$ cat src/rtl/seq10010_tx.sv
// Serial frame transmitter: 10010 sync header, payload MSB first, then GAP zero guard bits.
// One bit per clock on a registered `seq`; accepts a new word only from IDLE.
module seq10010_tx #(
   parameter int DATA_W = 8,
   parameter int GAP    = 2
) (
   input  logic              clk,
   input  logic              rst,
   input  logic [DATA_W-1:0] data_in,
   input  logic              load,
   output logic              ready,
   output logic              seq,
   output logic              busy,
   output logic              frame_done
);

   localparam int MAXB = (DATA_W > GAP) ? ((DATA_W > 5) ? DATA_W : 5)
                                        : ((GAP > 5) ? GAP : 5);
   localparam int CW = $clog2(MAXB) + 1;
   localparam logic [CW-1:0] HDR_LD = CW'(4);
   localparam logic [CW-1:0] DAT_LD = CW'(DATA_W - 1);
   localparam logic [CW-1:0] GAP_LD = (GAP > 0) ? CW'(GAP - 1) : '0;
   // Header 10010 with bit 4 already consumed on the accept edge.
   localparam logic [4:0]    HDR_REST = 5'b00100;

   typedef enum logic [1:0] {
      S_IDLE = 2'd0,
      S_HDR  = 2'd1,
      S_DATA = 2'd2,
      S_GAP  = 2'd3
   } state_t;

   state_t            state_q, state_d;
   logic [DATA_W-1:0] shift_q, shift_d;
   logic [4:0]        hdr_q, hdr_d;
   logic [CW-1:0]     cnt_q, cnt_d;
   logic              seq_q, seq_d;
   logic              done_q, done_d;

   always_ff @(posedge clk or posedge rst) begin
      if (rst) begin
         state_q <= S_IDLE;
         shift_q <= '0;
         hdr_q   <= '0;
         cnt_q   <= '0;
         seq_q   <= 1'b0;
         done_q  <= 1'b0;
      end else begin
         state_q <= state_d;
         shift_q <= shift_d;
         hdr_q   <= hdr_d;
         cnt_q   <= cnt_d;
         seq_q   <= seq_d;
         done_q  <= done_d;
      end
   end

   // cnt_q holds the number of bits still to follow in the current state.
   always_comb begin
      state_d = state_q;
      shift_d = shift_q;
      hdr_d   = hdr_q;
      cnt_d   = cnt_q;
      seq_d   = 1'b0;
      done_d  = 1'b0;
      case (state_q)
         S_IDLE: begin
            if (load) begin
               state_d = S_HDR;
               shift_d = data_in;
               hdr_d   = HDR_REST;
               cnt_d   = HDR_LD;
               seq_d   = 1'b1;
            end
         end
         S_HDR: begin
            if (cnt_q == '0) begin
               state_d = S_DATA;
               seq_d   = shift_q[DATA_W-1];
               shift_d = shift_q << 1;
               cnt_d   = DAT_LD;
            end else begin
               seq_d = hdr_q[4];
               hdr_d = hdr_q << 1;
               cnt_d = cnt_q - 1'b1;
            end
         end
         S_DATA: begin
            if (cnt_q == '0) begin
               if (GAP > 0) begin
                  state_d = S_GAP;
                  cnt_d   = GAP_LD;
               end else begin
                  state_d = S_IDLE;
                  cnt_d   = '0;
                  done_d  = 1'b1;
               end
            end else begin
               seq_d   = shift_q[DATA_W-1];
               shift_d = shift_q << 1;
               cnt_d   = cnt_q - 1'b1;
            end
         end
         S_GAP: begin
            if (cnt_q == '0) begin
               state_d = S_IDLE;
               done_d  = 1'b1;
            end else begin
               cnt_d = cnt_q - 1'b1;
            end
         end
         default: begin
            state_d = S_IDLE;
            cnt_d   = '0;
         end
      endcase
   end

   assign ready      = (state_q == S_IDLE);
   assign busy       = (state_q == S_HDR) || (state_q == S_DATA) || (state_q == S_GAP);
   assign seq        = seq_q;
   assign frame_done = done_q;

endmodule

$ cat config.mk
export PLATFORM = asap7
export DESIGN_NAME = seq10010_tx
export DESIGN_NICKNAME = d
export VERILOG_FILES = /design/src/rtl/seq10010_tx.sv
export SDC_FILE = /design/constraint.sdc
export NUM_CORES = 1
export LEC_CHECK = 0
export CORE_UTILIZATION = 55
export CORNER = TC
export DETAILED_ROUTE_END_ITERATION = 10
export DONT_BUFFER_PORTS = 1
export GPL_TIMING_DRIVEN = 1
export HOLD_SLACK_MARGIN = 12.0
export PLACE_DENSITY = 0.84
export REMOVE_ABC_BUFFERS = 1
export SLEW_MARGIN = 30
export SYNTH_ARGS = -nofsm -noshare
export SYNTH_HDL_FRONTEND = slang
export SYNTH_SLANG_ARGS = --single-unit
$ cat constraint.sdc
# times in ps, capacitances in fF
create_clock -name clk -period 335 [get_ports clk]
set_input_delay 33.5 -clock clk [delete_from_list [all_inputs] [get_ports clk]]
set_output_delay 33.5 -clock clk [all_outputs]
set_load 0.5 [all_outputs]
==> results of run 1 <==
[synth_stat cells (all sizes together)]
master and instances:
NAND3 5, OR4 15, OR3 12, OAI22 3
TIEHI 1, OA21 4, DFFASRHQN 19, NAND2 4
XNOR2 1, NOR2 4, AND3 10, AO22 2
XOR2 1, AND4 8, OAI21 3, OA22 3
AO21 4, AOI211 1, AOI21 3, OA211 1
AO221 2, BUF 13, OR2 4, INV 19
AND2 5, AO32 3
[where the power goes]
part / switching, µW / internal, µW
registers: 24.8 / 104
logic: 147 / 123
clock network: 22.2 / 21.7
[registers in the layout, summed over array words and instances (netlist names)]
name,flops
shift_q,8
cnt_q,4
hdr_q,3
state_q,2
frame_done,1
seq,1
[worst max path at each step]
stage,start,to,slack [ps],cells past startpoint
floorplan,state_q[1],shift_q[1],3,4
global placement,cnt_q[1],shift_q[1],61,5
detailed placement,cnt_q[1],shift_q[2],55,5
CTS,cnt_q[1],shift_q[3],51,5
global route,cnt_q[1],shift_q[3],39,5
finish,cnt_q[1],shift_q[3],49,5
[final cells by class]
type                    count  area (µm²)
fillers                   182       11.68
clock buffers               4      0.4228
multi-input cells          98       10.48
inverters                  19      0.8311
well taps                  42       1.225
tie cells                  19      0.8311
flip-flops and latches     19       7.203
repair buffers             12       1.006
[layer usage]
metal  routed length [µm]  vias to the layer above  track usage, %
M7                      0                        -               0
M1                      -                      561               -
M3                    215                      123           16.91
M6                      0                        0               0
M5                      8                        0           2.041
M2                    130                      808           16.12
M4                     40                       11           2.200
[critical path: stages (launching register included)]
cell         delay (ps)
DFFASRHQNx1          80
AND4x1               63
BUFx3                46
OR3x1                25
AND4x1               29
AND3x1               25
[cell families (layout without fill, tap and decap cells)]
logic type      Yosys count  after routing  share of synthesized area, %
xor+xnor                  2              2                         1.615
compound gates           29             29                         17.77
simple gates             67             67                         33.41
buf+inv                  32             35                         10.72
flops                    19             19                         36.27
other cells               1             19                        0.2203
[stage by stage]
stage / hold slack, ps / util [%] / setup slack [ps] / instance area [µm²] / power, µW
2_1_floorplan: 50.38 / - / 2.643 / 19.35 / 350.4
3_3_place_gp: 54.12 / 63.42 / 61.00 / 21.36 / 390.0
3_5_place_dp: 54.55 / 63.42 / 55.49 / 21.36 / 398.7
4_1_cts: 12.89 / 65.11 / 50.97 / 21.93 / 441.2
5_1_grt: 18.15 / 65.32 / 39.38 / 22.00 / 457.2
6_report: 20.12 / 65.32 / 48.66 / 22.00 / 443.3
[repair_timing]
action,CTS,global route
hold endpoints to repair,26,1
setup buffers,0,0
hold buffers,2,1
==> results.cfg, run 1 <==
[outcome]
status = finished clean

[global_route]
grt_max_degree = 20
grtUsageTotal_pct = 7.694
gr-total-overflow = 0
grt_pass1_wl_um = 650
grt_pass1_vias = 1411

[power]
power_density_mw_per_mm2 = 20150
irDropWorstVdd_mv = 4.760
leakage_uw = 0.01433

[timing]
slew_viol_final = 0
clock_skew_ps = 4.804
min_period_ps = 286.3
rsz0062_at_grt = no
tightest_slew_ps = 162.3
hold_viol = 0
fin_crit_sh_pct = 85.47
fin_setup_tns_ps = 0
max_slew_margin_pct = 49.27
fmax_mhz = 3492
setup_viol = 0

[final_layout]
area_growth_pct = 10.79
drive_above_1_share_pct = 21.64
final_nets = 183
mostFrequentLayoutCells = 19 x INVx1, 19 x DFFASRHQNx1, 19 x TIEHIx1
fin_cells = 213
num_antenna_cells = 0

[setup_path]
reg2reg_to = shift_q[3]
cp-start-kind = flop
worstSetupEndpointType = flop
rr_worst_depth = 5
cp.required_ps = 366
crit_arrival_ps = 317
rrSetupSlack_ps = 49
critPathKind = flop to flop
rr_startpoint = cnt_q[1]
cp_max_fo = 14

[run]
maxCapViolations = 0

[routing]
drt_iter0_markers = 46
post-route-drc-count = 0
wl_per_cell_um = 1.854
drtAntennaViolNets = 0
drt_wl_total_um = 395
vias = 1503
drtPass1Iterations = 4
viasPerCell = 7.056

[die]
die_h_um = 8.008
fp.dieW_um = 8.008
io_pins = 15
coreArea_um2 = 33.68
dieArea_um2 = 64.13
num_rows = 21
initial_utilization_pct = 58.96

[logic_synthesis]
synth.area.top_cells = DFFASRHQNx1 36%, OR4x1 7.7%, OR3x1 5.3%
syn_inst = 150
ys_seq_elements = 19
ys_seq_area_share_pct = 36.27
yosys.area.top_type = DFFASRHQNx1
synth.avg_cell_area_um2 = 0.1324
synth_top_area_share_pct = 36.27
yosysUniqueCellTypes = 31
synth_warnings = 1
synth_area_um2 = 19.86

[clock_tree]
cts.path.max_buffers = 2
cts.sinks = 19
cts-root-buf = BUFx2
clock_latency_ps = 48
postCtsResizedCells = 0
cts_buffers = 3
cts_max_level = 1
clk_pin_slew_ps = 36
tritoncts = built

[worst_hold_path]
hp-class = input port to asynchronous set/reset pin

[placement]
dp_hpwl_um = 284.4
io_buffers = 0
dp_cells = 206
place_congestion = 0.4757
(Power assumes the default switching activity.)
==> run 2: changes to the inputs <==
CELL_PAD_IN_SITES_DETAIL_PLACEMENT = 0   (was unset)
CELL_PAD_IN_SITES_GLOBAL_PLACEMENT = 1   (was unset)
CORE_UTILIZATION = 50   (was 55)
PLACE_DENSITY = 0.92   (was 0.84)
SETUP_SLACK_MARGIN = 50.0   (was unset)
==> run 2 against run 1 <==
Against the previous run: combinational power decreased by 2%; power fell by 4.3%; worst hold slack worse by 5.6 ps; routed wire length shrank 2.0%; flip-flop and latch count unchanged; critical endpoint is now shift_q[1]; largest cell class unchanged.
==> results.cfg, run 2 (synthesized netlist as in run 1, its figures left out) <==
[global_route]
gr-total-overflow = 0
grtUsageTotal_pct = 7.270
grt_max_degree = 22
grt_pass1_wl_um = 632
grt_pass1_vias = 1387

[final_layout]
area_growth_pct = 9.251
num_antenna_cells = 0
top_regs = shift_q: 8 flops, cnt_q: 4 flops, hdr_q: 3 flops
drive_above_1_share_pct = 20.36
postLayoutCoreUtil_pct = 55.77
regMostFlops = shift_q
final_nets = 179
largest_reg_flops = 8
mostFrequentLayoutCells = 19 x INVx1, 19 x DFFASRHQNx1, 19 x TIEHIx1
fin_cells = 213
fill_cells = 237

[timing]
slew_viol_final = 0
fin_setup_tns_ps = 0
clock_skew_ps = 3.853
setup_viol = 0
fmax_mhz = 3597
rsz0062_at_grt = no
fin_hold_ws_ps = 14.48
fin_crit_sh_pct = 82.98
hold_viol = 0
max_slew_margin_pct = 48.44
tightest_slew_ps = 165.0
min_period_ps = 278.0

[placement]
dp_hpwl_um = 262.3
place_congestion = 0.4646
io_buffers = 0
dp_cells = 207

[setup_path]
cp.required_ps = 366
rr_startpoint = cnt_q[1]
crit_chain = AND4x2 -> BUFx4f -> OR3x1 -> AND4x1 -> AND3x2
cp_max_fo = 21
rrSetupSlack_ps = 57
reg2reg_to = shift_q[1]
cp_slowest_stage_delay_ps = 79
crit_arrival_ps = 309
path_buf_inv = 1
cp-start-kind = flop
critPathKind = flop to flop
critPathTopFamily = simple AND/OR/NAND/NOR gates
rr_worst_depth = 5
cp.depth = 5
cp_slowest_cell = DFFASRHQNx1
worstSetupEndpointType = flop

[routing]
drt_wl_total_um = 387
drtAntennaViolNets = 0
drtPass1Iterations = 4
route.m4.wl_um = 36
vias = 1486
drt_iter0_markers = 15
viasPerCell = 6.977
post-route-drc-count = 0
m3_length_um = 201
wl_per_cell_um = 1.817
wl_m2_um = 137

[run]
maxCapViolations = 0

[clock_tree]
cts.sinks = 19
cts.path.max_buffers = 2
tritoncts = built
cts_max_level = 1
postCtsSetupRepairBufs = 0
cts_buffers = 3
cts-root-buf = BUFx2
clock_latency_ps = 47
clk_pin_slew_ps = 34

[power]
power_density_mw_per_mm2 = 19560
leakage_uw = 0.01371
irDropWorstVdd_mv = 4.376
power_uw = 424.4

[die]
io_pins = 15
die_h_um = 8.302
dieArea_um2 = 68.92
initial_utilization_pct = 51.05
coreArea_um2 = 38.90
num_rows = 23
fp.dieW_um = 8.302

[worst_hold_path]
min_to = cnt_q[1]
hold_depth = 3
hp-start = load
hp-class = input port to flop

[outcome]
status = finished clean
==> run 2: per-stage QoR <==
step	setup WS [ps]	cell area (µm²)
2_1_floorplan	2.643	19.35
3_3_place_gp	53.75	21.21
3_5_place_dp	50.60	21.21
4_1_cts	50.66	21.68
5_1_grt	52.20	21.70
6_report	57.01	21.70
==> run 2: final cells by class <==
type                    count  area (µm²)  area share, %
tie cells                  19      0.8311          3.831
flip-flops and latches     19       7.203          33.20
well taps                  46       1.341          6.183
multi-input cells          98       10.50          48.39
clock buffers               4      0.2916          1.344
inverters                  19      0.8311          3.831
repair buffers              8      0.6998          3.226
==> run 2: worst max path at each step <==
stage               startpoint         end  slack (ps)
floorplan           state_q[1]  shift_q[1]           3
global placement      cnt_q[1]  shift_q[1]          54
detailed placement    cnt_q[1]  shift_q[1]          51
CTS                   cnt_q[1]  shift_q[1]          51
global route          cnt_q[1]  shift_q[1]          52
finish                cnt_q[1]  shift_q[1]          57
==> run 2: routing by layer <==
metal  up-vias  share of wire, %  track usage (%)
M5           0               3.1            2.050
M4          13               9.3            1.890
M6           0                 0                0
M7           -                 0                0
M3         105                52            15.47
M1         553                 -                -
M2         815                35            15.91
==> run 2: where the power goes <==
part	switching (µW)	internal, µW	leakage (µW)
clock network	21.4	12.2	0.000273
logic	146	118	0.0102
registers	22.5	105	0.00323
total	190	235	0.0137
==> run 2: repair_timing <==
| item | CTS | global route |
|---|---|---|
| gates resized for setup | 1 | 1 |
| endpoints found under the hold margin | 26 | 0 |
| pin swaps | 0 | 0 |
| setup endpoints to repair | 5 | 5 |
| hold buffers | 2 | 0 |
| cloned | 0 | 0 |
==> run 2: worst reg2reg max path, delay by kind of cell, from the launching register on <==
kind                   cells  stage delay, ps
AND/OR/NAND/NOR            4             142
buffers and inverters      1              42
flip-flops                 1              79
==> run 3: changes to the inputs <==
CORE_UTILIZATION = 45   (was 50)
PLACE_DENSITY = 0.88   (was 0.92)
clock period = 230 ps   (was 335 ps; I/O delays follow)
==> run 3 against run 2 <==
Against the previous run: worst setup slack lost 57 ps; the flow now finishes with violations (hold timing, setup timing); power increased by 75%; count of clock-buffer cells in the layout unchanged; critical endpoint is now shift_q[6]; sequential share of layout area down 4.4 points; register-to-register slack got worse by 57 ps; non-clock buffer count grew 25; final area is 15% higher; via count grew 8.6%; clock skew shrank 0.098 ps; worst hold slack worse by 27 ps.
==> results.cfg, run 3 (synthesized netlist as in run 1, its figures left out) <==
[outcome]
status = finished, violations left
violations = hold timing, setup timing

[routing]
route.m4.wl_um = 43
drt_iter0_markers = 38
drtPass1Iterations = 3
wl_per_cell_um = 1.809
drtAntennaViolNets = 0
top_layer = M5
m3_length_um = 224
vias = 1614
viasPerCell = 6.697
wl_m2_um = 160
drt_wl_total_um = 436
post-route-drc-count = 0

[power]
power_density_mw_per_mm2 = 29680
power_uw = 742.6
leakage_uw = 0.01946
irDropWorstVdd_mv = 5.652

[placement]
dp_hpwl_um = 287.3
place_congestion = 0.5090
placed_area_um2 = 22.56
io_buffers = 0
dp_cells = 221

[setup_path]
cp_slowest_cell = DFFASRHQNx1
rr_startpoint = cnt_q[0]
cp_slowest_stage_delay_ps = 66
cp.required_ps = 261
rrSetupSlack_ps = -0.4
critPathKind = flop to flop
crit_arrival_ps = 261
worstSetupEndpointType = flop
cp_max_fo = 8
cp-start-kind = flop
reg2reg_to = shift_q[6]
endpoint = shift_q[6]
rr_worst_depth = 5
crit_path_start = cnt_q[0]
crit_chain = AND4x2 -> BUFx6f -> AO21x1 -> AND4x1 -> AO221x1

[die]
fp.dieW_um = 8.642
dieArea_um2 = 74.68
io_pins = 15
die_h_um = 8.642
initial_utilization_pct = 46.52
num_rows = 24
coreArea_um2 = 42.69

[run]
maxCapViolations = 0

[clock_tree]
tritoncts = built
cts_hold_buffers = 1
cts_max_level = 1
clk_pin_slew_ps = 34
cts.sinks = 19
cts.path.max_buffers = 2
cts_buffers = 3
cts-root-buf = BUFx2
clock_latency_ps = 46

[final_layout]
num_antenna_cells = 0
final_area_um2 = 25.02
top_regs = shift_q: 8 flops, cnt_q: 4 flops, hdr_q: 3 flops
mostFrequentLayoutCells = 19 x BUFx3, 19 x DFFASRHQNx1, 19 x TIEHIx1
regMostFlops = shift_q
postLayoutCoreUtil_pct = 58.61
drive_above_1_share_pct = 33.68
fin_cells = 241
largest_reg_flops = 8
final_nets = 205
area_growth_pct = 25.99

[global_route]
grtUsageTotal_pct = 7.444
grt_max_degree = 20
gr-total-overflow = 0
grt_pass1_wl_um = 719
grt_pass1_vias = 1540

[timing]
min_period_ps = 230.4
max_slew_margin_pct = 48.28
finalWorstSetupSlack_ps = -0.3786
hold_viol = 6
fmax_mhz = 4341
fin_hold_ws_ps = -12.44
tightest_slew_ps = 165.5
clock_skew_ps = 3.755
slew_viol_final = 0
fin_crit_sh_pct = 100.2
rsz0062_at_grt = yes
setup_viol = 2

[worst_hold_path]
hp-class = input port to flop
[run 3: cell types whose count changed in the layout (fill, tap and decap cells not counted), moves of 2 or more]
cell,change
BUFx3,+14
BUFx6f,+13
INVx1,-3
INVx2,+2
NAND2x2,+2
[run 3: power by group]
part           switching [µW]  internal, µW
combinational             255           258
clock                    31.0          17.8
sequential               28.0           152
total                     314           428
[run 3: layout make-up]
type,count,area (µm²)
timing repair buffer,33,3.630
multi-input combinational,99,10.76
fill,210,17.67
tie,19,0.8311
inverter,19,0.9040
sequential,19,7.203
tap,48,1.400
clock buffer,4,0.2916
[run 3: worst min-delay path by stage]
stage	startpoint	to	slack (ps)	cells past startpoint
after floorplan	rst	cnt_q[0]	40	1
after global placement	load	hdr_q[3]	43	2
after detailed placement	load	hdr_q[3]	44	2
after CTS	load	hdr_q[3]	-13	2
after global routing	load	hdr_q[3]	-15	2
final	load	hdr_q[3]	-12	2
[run 3: worst max-delay path: cells and delay by family (launching register included)]
kind / cells / cell delay, ps
AOI/OAI and AO/OA: 2 / 43
and+or+nand+nor: 2 / 79
buffers and inverters: 1 / 26
DFF: 1 / 66
[run 3: metrics by stage]
stage               TNS (ps)  hold slack (ps)  setup slack, ps
finish               -0.4713           -12.44          -0.3786
global route          -21.71           -14.71           -6.883
CTS                        0           -13.30           0.1616
detailed placement    -29.04            43.70           -6.690
global placement      -3.419            43.47           -1.681
floorplan              -1583            39.88           -102.4
[run 3: metal layers]
metal	track usage (%)	up-vias
M7	0	-
M4	1.851	8
M3	15.77	98
M6	0	0
M2	16.34	902
M1	-	606
M5	1.938	0
[run 3: timing repair]
action / CTS / global route
cloned: 3 / 0
resized for setup: 17 / 7
setup buffers: 11 / 1
setup endpoints to repair: 21 / 21
pin swaps: 24 / 1
endpoints found under the hold margin: 28 / 8
